## config.mk

```make
export PLATFORM = asap7
export DESIGN_NAME = hazard_unit_cfg_flat
export DESIGN_NICKNAME = d
export VERILOG_FILES = /design/src/rtl/hazard_unit_cfg_if.sv /design/src/rtl/hazard_unit_cfg.sv /design/src/flat_wrapper.sv
export SDC_FILE = /design/constraint.sdc
export NUM_CORES = 1
export LEC_CHECK = 0
export BUFFER_PORTS_ARGS = -buffer_cell BUFx2_ASAP7_75t_R
export CORE_AREA = 1.2 1.2 10.7 10.9
export CORNER = WC
export CTS_BUF_LIST = BUFx8_ASAP7_75t_R
export DETAILED_ROUTE_END_ITERATION = 8
export DIE_AREA = 0 0 11.9 12.1
export PLACE_DENSITY = 0.8
export SLEW_MARGIN = 10
export SYNTH_ARGS = -nofsm -noshare
export SYNTH_HDL_FRONTEND = slang
export SYNTH_SLANG_ARGS = --single-unit
```

## constraint.sdc

```tcl
# times in ps, capacitances in fF
create_clock -name i_clk -period 1358 [get_ports i_clk]
set_clock_uncertainty 20 [all_clocks]
set_input_delay 0 -clock i_clk [delete_from_list [all_inputs] [get_ports i_clk]]
set_output_delay 0 -clock i_clk [all_outputs]
set_load 2 [all_outputs]
```

## src/rtl/hazard_unit_cfg_if.sv

```systemverilog
// hazard_unit_cfg_if: signal bundle between the 5-stage pipeline and its hazard unit
// Ports: master = pipeline (drives i_* operands/status, reads o_* controls),
//        slave  = hazard unit (reads i_*, drives stall/flush/forward selects and the stall counter)
interface hazard_unit_cfg_if #(
    parameter int REG_W = 5,
    parameter int CNT_W = 32
);
    logic [6:0]       i_opcode_if, i_opcode_ex;
    logic [REG_W-1:0] i_rs1_d, i_rs2_d, i_rs1_e, i_rs2_e;
    logic [REG_W-1:0] i_ex_rd, i_mem_rd, i_wb_rd;
    logic             i_ex_regwrite, i_mem_regwrite, i_wb_regwrite;
    logic             i_ex_is_load, i_pc_sel_ex, i_mem_busy;
    logic             o_stall_f, o_stall_d, o_stall_e, o_stall_m;
    logic             o_flush_d, o_flush_e, o_flush_m;
    logic [1:0]       o_fwd_a, o_fwd_b;
    logic [CNT_W-1:0] o_stall_cnt;
    modport master (
        output i_opcode_if, i_opcode_ex, i_rs1_d, i_rs2_d, i_rs1_e, i_rs2_e,
               i_ex_rd, i_mem_rd, i_wb_rd, i_ex_regwrite, i_mem_regwrite, i_wb_regwrite,
               i_ex_is_load, i_pc_sel_ex, i_mem_busy,
        input  o_stall_f, o_stall_d, o_stall_e, o_stall_m, o_flush_d, o_flush_e, o_flush_m,
               o_fwd_a, o_fwd_b, o_stall_cnt
    );
    modport slave (
        input  i_opcode_if, i_opcode_ex, i_rs1_d, i_rs2_d, i_rs1_e, i_rs2_e,
               i_ex_rd, i_mem_rd, i_wb_rd, i_ex_regwrite, i_mem_regwrite, i_wb_regwrite,
               i_ex_is_load, i_pc_sel_ex, i_mem_busy,
        output o_stall_f, o_stall_d, o_stall_e, o_stall_m, o_flush_d, o_flush_e, o_flush_m,
               o_fwd_a, o_fwd_b, o_stall_cnt
    );
endinterface

```

## src/rtl/hazard_unit_cfg.sv

```systemverilog
// hazard_unit_cfg: configurable forwarding, load-use/branch/memory stall and flush control for a 5-stage RV32I core
// Ports: i_clk, i_reset_n (async active-low); hz = slave side of hazard_unit_cfg_if
//        (pipeline register/opcode status in, stall/flush/forward selects and stall-cycle count out)
module hazard_unit_cfg #(
    parameter int REG_W     = 5,
    parameter int LOAD_LAT  = 1,
    parameter int BR_MODE   = 0,
    parameter int BR_SHADOW = 3,
    parameter int CNT_W     = 32
) (
    input logic               i_clk,
    input logic               i_reset_n,
    hazard_unit_cfg_if.slave  hz
);
    typedef enum logic [1:0] {IDLE, LD_WAIT, BR_WAIT} state_t;
    localparam logic [2:0] LD_INIT = 3'(LOAD_LAT - 1);
    localparam logic [2:0] BR_INIT = 3'(BR_SHADOW - 1);
    state_t           state, state_nx;
    logic [2:0]       cnt, cnt_nx;
    logic [CNT_W-1:0] stall_cnt;
    logic             ct_if, ct_ex, lu, taken, br_go;
    logic             sf, sd, se, sm, fd, fe, fm;
    assign ct_if = hz.i_opcode_if == 7'b1100011 || hz.i_opcode_if == 7'b1101111 || hz.i_opcode_if == 7'b1100111;
    assign ct_ex = hz.i_opcode_ex == 7'b1100011 || hz.i_opcode_ex == 7'b1101111 || hz.i_opcode_ex == 7'b1100111;
    assign lu    = hz.i_ex_is_load && hz.i_ex_regwrite && hz.i_ex_rd != '0 &&
                   (hz.i_ex_rd == hz.i_rs1_d || hz.i_ex_rd == hz.i_rs2_d);
    assign taken = BR_MODE == 1 && hz.i_pc_sel_ex;
    // a transfer already in EX means the one in IF is its own shadow: no second stall
    assign br_go = BR_MODE == 0 && ct_if && !ct_ex;
    assign hz.o_fwd_a = hz.i_rs1_e == '0 ? 2'b00 :
                        hz.i_mem_regwrite && hz.i_mem_rd == hz.i_rs1_e ? 2'b10 :
                        hz.i_wb_regwrite && hz.i_wb_rd == hz.i_rs1_e ? 2'b01 : 2'b00;
    assign hz.o_fwd_b = hz.i_rs2_e == '0 ? 2'b00 :
                        hz.i_mem_regwrite && hz.i_mem_rd == hz.i_rs2_e ? 2'b10 :
                        hz.i_wb_regwrite && hz.i_wb_rd == hz.i_rs2_e ? 2'b01 : 2'b00;
    always_comb begin
        {sf, sd, se, sm, fd, fe, fm} = '0;
        state_nx = state;
        cnt_nx = cnt;
        if (hz.i_mem_busy) begin
            {sf, sd, se, sm} = '1;
        end else if (taken) begin
            {fd, fe} = '1;
            state_nx = IDLE;
            cnt_nx = '0;
        end else begin
            case (state)
                IDLE: begin
                    if (lu) begin
                        {sf, sd, fe} = '1;
                        state_nx = LOAD_LAT > 1 ? LD_WAIT : IDLE;
                        cnt_nx = LD_INIT;
                    end else if (br_go) begin
                        sf = 1'b1;
                        state_nx = BR_WAIT;
                        cnt_nx = BR_INIT;
                    end
                end
                // the detection cycle is the first of LOAD_LAT stalls, so leave when the count hits 1
                LD_WAIT: begin
                    {sf, sd, fe} = '1;
                    cnt_nx = cnt - 3'd1;
                    state_nx = cnt <= 3'd1 ? IDLE : LD_WAIT;
                end
                BR_WAIT: begin
                    sf = cnt != '0;
                    {fd, fe, fm} = {3{cnt == '0}};
                    cnt_nx = cnt != '0 ? cnt - 3'd1 : cnt;
                    state_nx = cnt != '0 ? BR_WAIT : IDLE;
                end
                default: state_nx = IDLE;
            endcase
        end
    end
    always_ff @(posedge i_clk or negedge i_reset_n) begin
        if (!i_reset_n) begin
            state <= IDLE;
            cnt <= '0;
            stall_cnt <= '0;
        end else begin
            state <= state_nx;
            cnt <= cnt_nx;
            if (sf && stall_cnt != '1) stall_cnt <= stall_cnt + CNT_W'(1);
        end
    end
    // controls are forced low while reset is held, independent of the clock
    assign hz.o_stall_f   = sf & i_reset_n;
    assign hz.o_stall_d   = sd & i_reset_n;
    assign hz.o_stall_e   = se & i_reset_n;
    assign hz.o_stall_m   = sm & i_reset_n;
    assign hz.o_flush_d   = fd & i_reset_n;
    assign hz.o_flush_e   = fe & i_reset_n;
    assign hz.o_flush_m   = fm & i_reset_n;
    assign hz.o_stall_cnt = stall_cnt;
endmodule

```

## src/flat_wrapper.sv

```systemverilog
// flat-port wrapper written by rule: the top's interface ports become plain ports
module hazard_unit_cfg_flat 
#(
    parameter int REG_W     = 5,
    parameter int LOAD_LAT  = 1,
    parameter int BR_MODE   = 0,
    parameter int BR_SHADOW = 3,
    parameter int CNT_W     = 32
)
  (i_clk, i_reset_n, hz_i_opcode_if, hz_i_opcode_ex, hz_i_rs1_d, hz_i_rs2_d, hz_i_rs1_e, hz_i_rs2_e, hz_i_ex_rd, hz_i_mem_rd, hz_i_wb_rd, hz_i_ex_regwrite, hz_i_mem_regwrite, hz_i_wb_regwrite, hz_i_ex_is_load, hz_i_pc_sel_ex, hz_i_mem_busy, hz_o_stall_f, hz_o_stall_d, hz_o_stall_e, hz_o_stall_m, hz_o_flush_d, hz_o_flush_e, hz_o_flush_m, hz_o_fwd_a, hz_o_fwd_b, hz_o_stall_cnt);
  hazard_unit_cfg_if #(.REG_W(REG_W), .CNT_W(CNT_W)) hz_i ();
  input logic i_clk;
  input logic i_reset_n;
  input wire logic [$bits(hz_i.i_opcode_if)-1:0] hz_i_opcode_if;
  input wire logic [$bits(hz_i.i_opcode_ex)-1:0] hz_i_opcode_ex;
  input wire logic [$bits(hz_i.i_rs1_d)-1:0] hz_i_rs1_d;
  input wire logic [$bits(hz_i.i_rs2_d)-1:0] hz_i_rs2_d;
  input wire logic [$bits(hz_i.i_rs1_e)-1:0] hz_i_rs1_e;
  input wire logic [$bits(hz_i.i_rs2_e)-1:0] hz_i_rs2_e;
  input wire logic [$bits(hz_i.i_ex_rd)-1:0] hz_i_ex_rd;
  input wire logic [$bits(hz_i.i_mem_rd)-1:0] hz_i_mem_rd;
  input wire logic [$bits(hz_i.i_wb_rd)-1:0] hz_i_wb_rd;
  input wire logic [$bits(hz_i.i_ex_regwrite)-1:0] hz_i_ex_regwrite;
  input wire logic [$bits(hz_i.i_mem_regwrite)-1:0] hz_i_mem_regwrite;
  input wire logic [$bits(hz_i.i_wb_regwrite)-1:0] hz_i_wb_regwrite;
  input wire logic [$bits(hz_i.i_ex_is_load)-1:0] hz_i_ex_is_load;
  input wire logic [$bits(hz_i.i_pc_sel_ex)-1:0] hz_i_pc_sel_ex;
  input wire logic [$bits(hz_i.i_mem_busy)-1:0] hz_i_mem_busy;
  output wire logic [$bits(hz_i.o_stall_f)-1:0] hz_o_stall_f;
  output wire logic [$bits(hz_i.o_stall_d)-1:0] hz_o_stall_d;
  output wire logic [$bits(hz_i.o_stall_e)-1:0] hz_o_stall_e;
  output wire logic [$bits(hz_i.o_stall_m)-1:0] hz_o_stall_m;
  output wire logic [$bits(hz_i.o_flush_d)-1:0] hz_o_flush_d;
  output wire logic [$bits(hz_i.o_flush_e)-1:0] hz_o_flush_e;
  output wire logic [$bits(hz_i.o_flush_m)-1:0] hz_o_flush_m;
  output wire logic [$bits(hz_i.o_fwd_a)-1:0] hz_o_fwd_a;
  output wire logic [$bits(hz_i.o_fwd_b)-1:0] hz_o_fwd_b;
  output wire logic [$bits(hz_i.o_stall_cnt)-1:0] hz_o_stall_cnt;
  assign hz_i.i_opcode_if = hz_i_opcode_if;
  assign hz_i.i_opcode_ex = hz_i_opcode_ex;
  assign hz_i.i_rs1_d = hz_i_rs1_d;
  assign hz_i.i_rs2_d = hz_i_rs2_d;
  assign hz_i.i_rs1_e = hz_i_rs1_e;
  assign hz_i.i_rs2_e = hz_i_rs2_e;
  assign hz_i.i_ex_rd = hz_i_ex_rd;
  assign hz_i.i_mem_rd = hz_i_mem_rd;
  assign hz_i.i_wb_rd = hz_i_wb_rd;
  assign hz_i.i_ex_regwrite = hz_i_ex_regwrite;
  assign hz_i.i_mem_regwrite = hz_i_mem_regwrite;
  assign hz_i.i_wb_regwrite = hz_i_wb_regwrite;
  assign hz_i.i_ex_is_load = hz_i_ex_is_load;
  assign hz_i.i_pc_sel_ex = hz_i_pc_sel_ex;
  assign hz_i.i_mem_busy = hz_i_mem_busy;
  assign hz_o_stall_f = hz_i.o_stall_f;
  assign hz_o_stall_d = hz_i.o_stall_d;
  assign hz_o_stall_e = hz_i.o_stall_e;
  assign hz_o_stall_m = hz_i.o_stall_m;
  assign hz_o_flush_d = hz_i.o_flush_d;
  assign hz_o_flush_e = hz_i.o_flush_e;
  assign hz_o_flush_m = hz_i.o_flush_m;
  assign hz_o_fwd_a = hz_i.o_fwd_a;
  assign hz_o_fwd_b = hz_i.o_fwd_b;
  assign hz_o_stall_cnt = hz_i.o_stall_cnt;
  hazard_unit_cfg #(.REG_W(REG_W), .LOAD_LAT(LOAD_LAT), .BR_MODE(BR_MODE), .BR_SHADOW(BR_SHADOW), .CNT_W(CNT_W)) u_core (.i_clk(i_clk), .i_reset_n(i_reset_n), .hz(hz_i));
endmodule
```

==> key figures <==
Floorplan
  • Die Ht: roughly 12 microns
  • Initial Util: between 40% and 50%
  • # IOs: 100
  • Row count: 35
  • Die Span X: about 12 microns
  • Die area: ~140 sq um
  • Core Area: just under 90 sq um

Timing
  • Final Cycle Share: approximately 43%
  • Slew Limit Fails: 0
  • Hold Fails Final Rpt: 0
  • Unrepaired setup endpoints after global routing: no
  • Tmin final: approximately 590 ps
  • FMAX: between 1500 and 2000 MHz
  • Worst Max-Slew Pin Slew: ~180 ps
  • Final setup viols: 0
  • Rel. slew slack: 43.3%
  • Setup TNS: 0 ps

Worst setup path
  • RR Endpoint: u_core.hz.o_stall_cnt[9]
  • Worst endpoint required time: roughly 1400 ps
  • CP max FO: 23
  • Crit Path Class: reg2reg
  • Worst path slowest cell: DFFASRHQNx1
  • Crit path DAT: between 600 and 700 ps
  • Reg-to-Reg Start: u_core.hz.o_stall_cnt[0]
  • Largest delay share family, worst path: simple AND/OR/NAND/NOR gates
  • CP max stage delay: approximately 120 ps
  • Worst-path cell chain: OR4x2 > OR5x1 > NOR3x2 > AO211x2 > OR5x1 > XNOR2x2
  • R2R depth: 6
  • Crit path buf inv count: 0
  • Worst path depth: 6
  • Critical Path End Type: flop
  • Reg2Reg Setup Slack: around 770 ps
  • Crit path top cell by count: OR5x1
  • Critical Path Start Type: flop

Synth
  • Synth top area share: around 36%
  • Mapped Cells: between 200 and 300
  • FFs w/ async S/R, synth: 100%
  • Syn_area_per_cell: roughly 0.14 sq um
  • Register bit total from synthesis: 37
  • Netlist cell types: 31
  • Synth area leaders: DFFASRHQNx1, XNOR2x2, INVx1, OR3x1, AND2x2
  • Syn Std Cell Area: between 30 and 40 sq um
  • Synth Warn #: 1
  • Most used DFF post-synth: DFFASRHQNx1
  • Synth area leader: DFFASRHQNx1
  • Register area share after synthesis: 36.0%

Layout
  • Post-Layout Cell Count: ~490
  • Ant diodes: 0
  • Final core occ: 56.5%
  • Synth-to-layout area growth: 29.3%
  • Nets: about 470
  • Layout cell share with drive strength beyond 1: 47.1%

Detailed routing
  • DR DRC count: 0
  • DRT antenna net count: 0
  • M4 WL: 135 microns
  • Routed wire length: ~840 microns
  • Initial DRT Pass Iterations: 3
  • DR top layer: M5
  • Vias/cell: roughly 6.1
  • Number of DRC markers in iteration 0: slightly below 60
  • M2 WL: 284 microns
  • M3 WL: 401 microns
  • Via count: between 2000 and 3000
  • DR WL/cell: 1.72 microns

CTS
  • Clk Latency, worst-skew pair: between 60 and 70 ps
  • Total CTS buffers: 5
  • CTS H-tree depth: 2
  • Clock Path Buffers: 2
  • Clk sinks: 37
  • Clock root cell: BUFx8
  • Worst-path clk slew: between 20 and 25 ps
  • TritonCTS clock tree: done

Global routing
  • Vias in the first global route: 3065
  • Largest net degree at the start of global routing: 28
  • Grt ovf: 0
  • Global-route wire length before repair: around 1.4 mm
  • GRT Util Overall: between 7 and 8%

Power and ir drop
  • Pwr per Cell Area: between 2000 and 2500 nW/um^2
  • Leakage: 0.532 uW
  • Total Power: 104 uW
  • Flop pwr share: 36.6%
  • Clk pwr share: 18.5%
  • Combinational fraction of design power: approximately 45%
  • Sw power: between 30 and 40 uW
  • Sw Ratio: between 30% and 40%
  • P_int: roughly 66 uW
  • Worst vdd ir: 0.898 mV

Job
  • Max-cap violations: 0

Hold path
  • Hold crit path type: in2async

Place
  • Dpl hpwl: 696 microns
  • Dpl cells: approximately 480
  • Gpl congestion: between 0.5 and 0.6
  • Input/output buffers: 98

Run status
  • Status: completed
-- placed cells by master, fill, tap and decap left out, types with 6 or more instances in the layout --
| master | n |
|---|---|
| BUFx2 | 104 |
| INVx1 | 49 |
| XNOR2x2 | 47 |
| DFFASRHQNx1 | 37 |
| TIEHIx1 | 37 |
| OR3x1 | 23 |
| AND2x2 | 13 |
| AO21x1 | 10 |
| OR5x1 | 8 |
| AOI21x1 | 8 |
| AND4x1 | 7 |
| NAND2x1 | 7 |
| OR4x1 | 7 |
| AND3x1 | 6 |
| OAI21x1 | 6 |
| NOR2x1 | 6 |
-- cells by family (layout without fill, tap and decap cells) --
| logic type | count (synthesis) | count (layout) | synth area share [%] |
|---|---|---|---|
| flops | 37 | 37 | 36.0 |
| buf+inv | 58 | 161 | 7.66 |
| other cells | 1 | 37 | 0.112 |
| fa+ha+maj | 1 | 1 | 0.336 |
| xor+xnor | 49 | 49 | 20.1 |
| compound gates | 42 | 42 | 12.9 |
| simple gates | 91 | 91 | 22.9 |
-- worst max-delay path by stage --
stage	start	to
global route	u_core.hz.o_stall_cnt[0]	u_core.hz.o_stall_cnt[9]
floorplan	u_core.cnt[0]	u_core.hz.o_stall_cnt[21]
detailed placement	u_core.hz.o_stall_cnt[0]	u_core.hz.o_stall_cnt[9]
global placement	u_core.hz.o_stall_cnt[0]	u_core.hz.o_stall_cnt[9]
CTS	u_core.hz.o_stall_cnt[0]	u_core.hz.o_stall_cnt[9]
finish	u_core.hz.o_stall_cnt[0]	u_core.hz.o_stall_cnt[9]
-- worst register-to-register path, stage delays in order, from the launching register on --
cell	delay, ps
DFFASRHQNx1	117
OR4x2	86
OR5x1	112
NOR3x2	30
AO211x2	92
OR5x1	66
XNOR2x2	35
-- flip-flops by register name, indices dropped and copies added (netlist names) --
signal and cells:
u_core.cnt 3, u_core.hz.o_stall_cnt 32, u_core.state 2
-- metal layers --
metal / vias up / track usage (%)
M3: 191 / 14.5
M7: - / 0
M1: 1180 / -
M6: 0 / 0
M5: 0 / 1.47
M4: 30 / 5.13
M2: 1589 / 14.1
-- stage by stage --
stage / area (sq um) / setup slack, ps / hold WS (ps)
6_report: 50.4 / 770 / 2.18
5_1_grt: 50.4 / 755 / 6.82
4_1_cts: 50.4 / 768 / 1.65
3_5_place_dp: 49.0 / 773 / -3.57
3_3_place_gp: 49.0 / 778 / -4.27
2_1_floorplan: 40.6 / 814 / -48.2
-- power groups by stage --
stage	combinational, uW	clock (uW)	sequential (uW)
2_1_floorplan	37.1	0	36.7
3_3_place_gp	46.1	0	38.4
3_5_place_dp	47.0	0	38.5
4_1_cts	47.3	19.7	38.1
5_1_grt	49.2	20.5	38.6
6_report	46.8	19.3	38.1
-- Yosys cell counts, drive strengths merged, types with 7 or more instances --
library cell and count:
AND2 13, AND4 8, AO21 10, AOI21 8, BUF 9, DFFASRHQN 37
INV 49, NAND2 7, OR3 23, OR4 12, OR5 8, XNOR2 47
-- area by class of cell --
| class | instances | area [sq um] |
|---|---|---|
| Clock buffer | 5 | 0.875 |
| Clock inverter | 3 | 0.204 |
| Fill cell | 484 | 38.9 |
| Inverter | 49 | 2.14 |
| Multi-Input combinational cell | 183 | 21.9 |
| Sequential cell | 37 | 14.0 |
| Tap cell | 70 | 2.04 |
| Tie cell | 37 | 1.62 |
| Timing Repair Buffer | 104 | 7.58 |
-- timing repair --
| action | in CTS | in global routing |
|---|---|---|
| endpoints found under the hold margin | 14 | 0 |
| gates resized for setup | 0 | 0 |
| setup buffers | 0 | 0 |
| hold buffers | 5 | 0 |
Note: power is estimated with default switching activity, not from simulation.
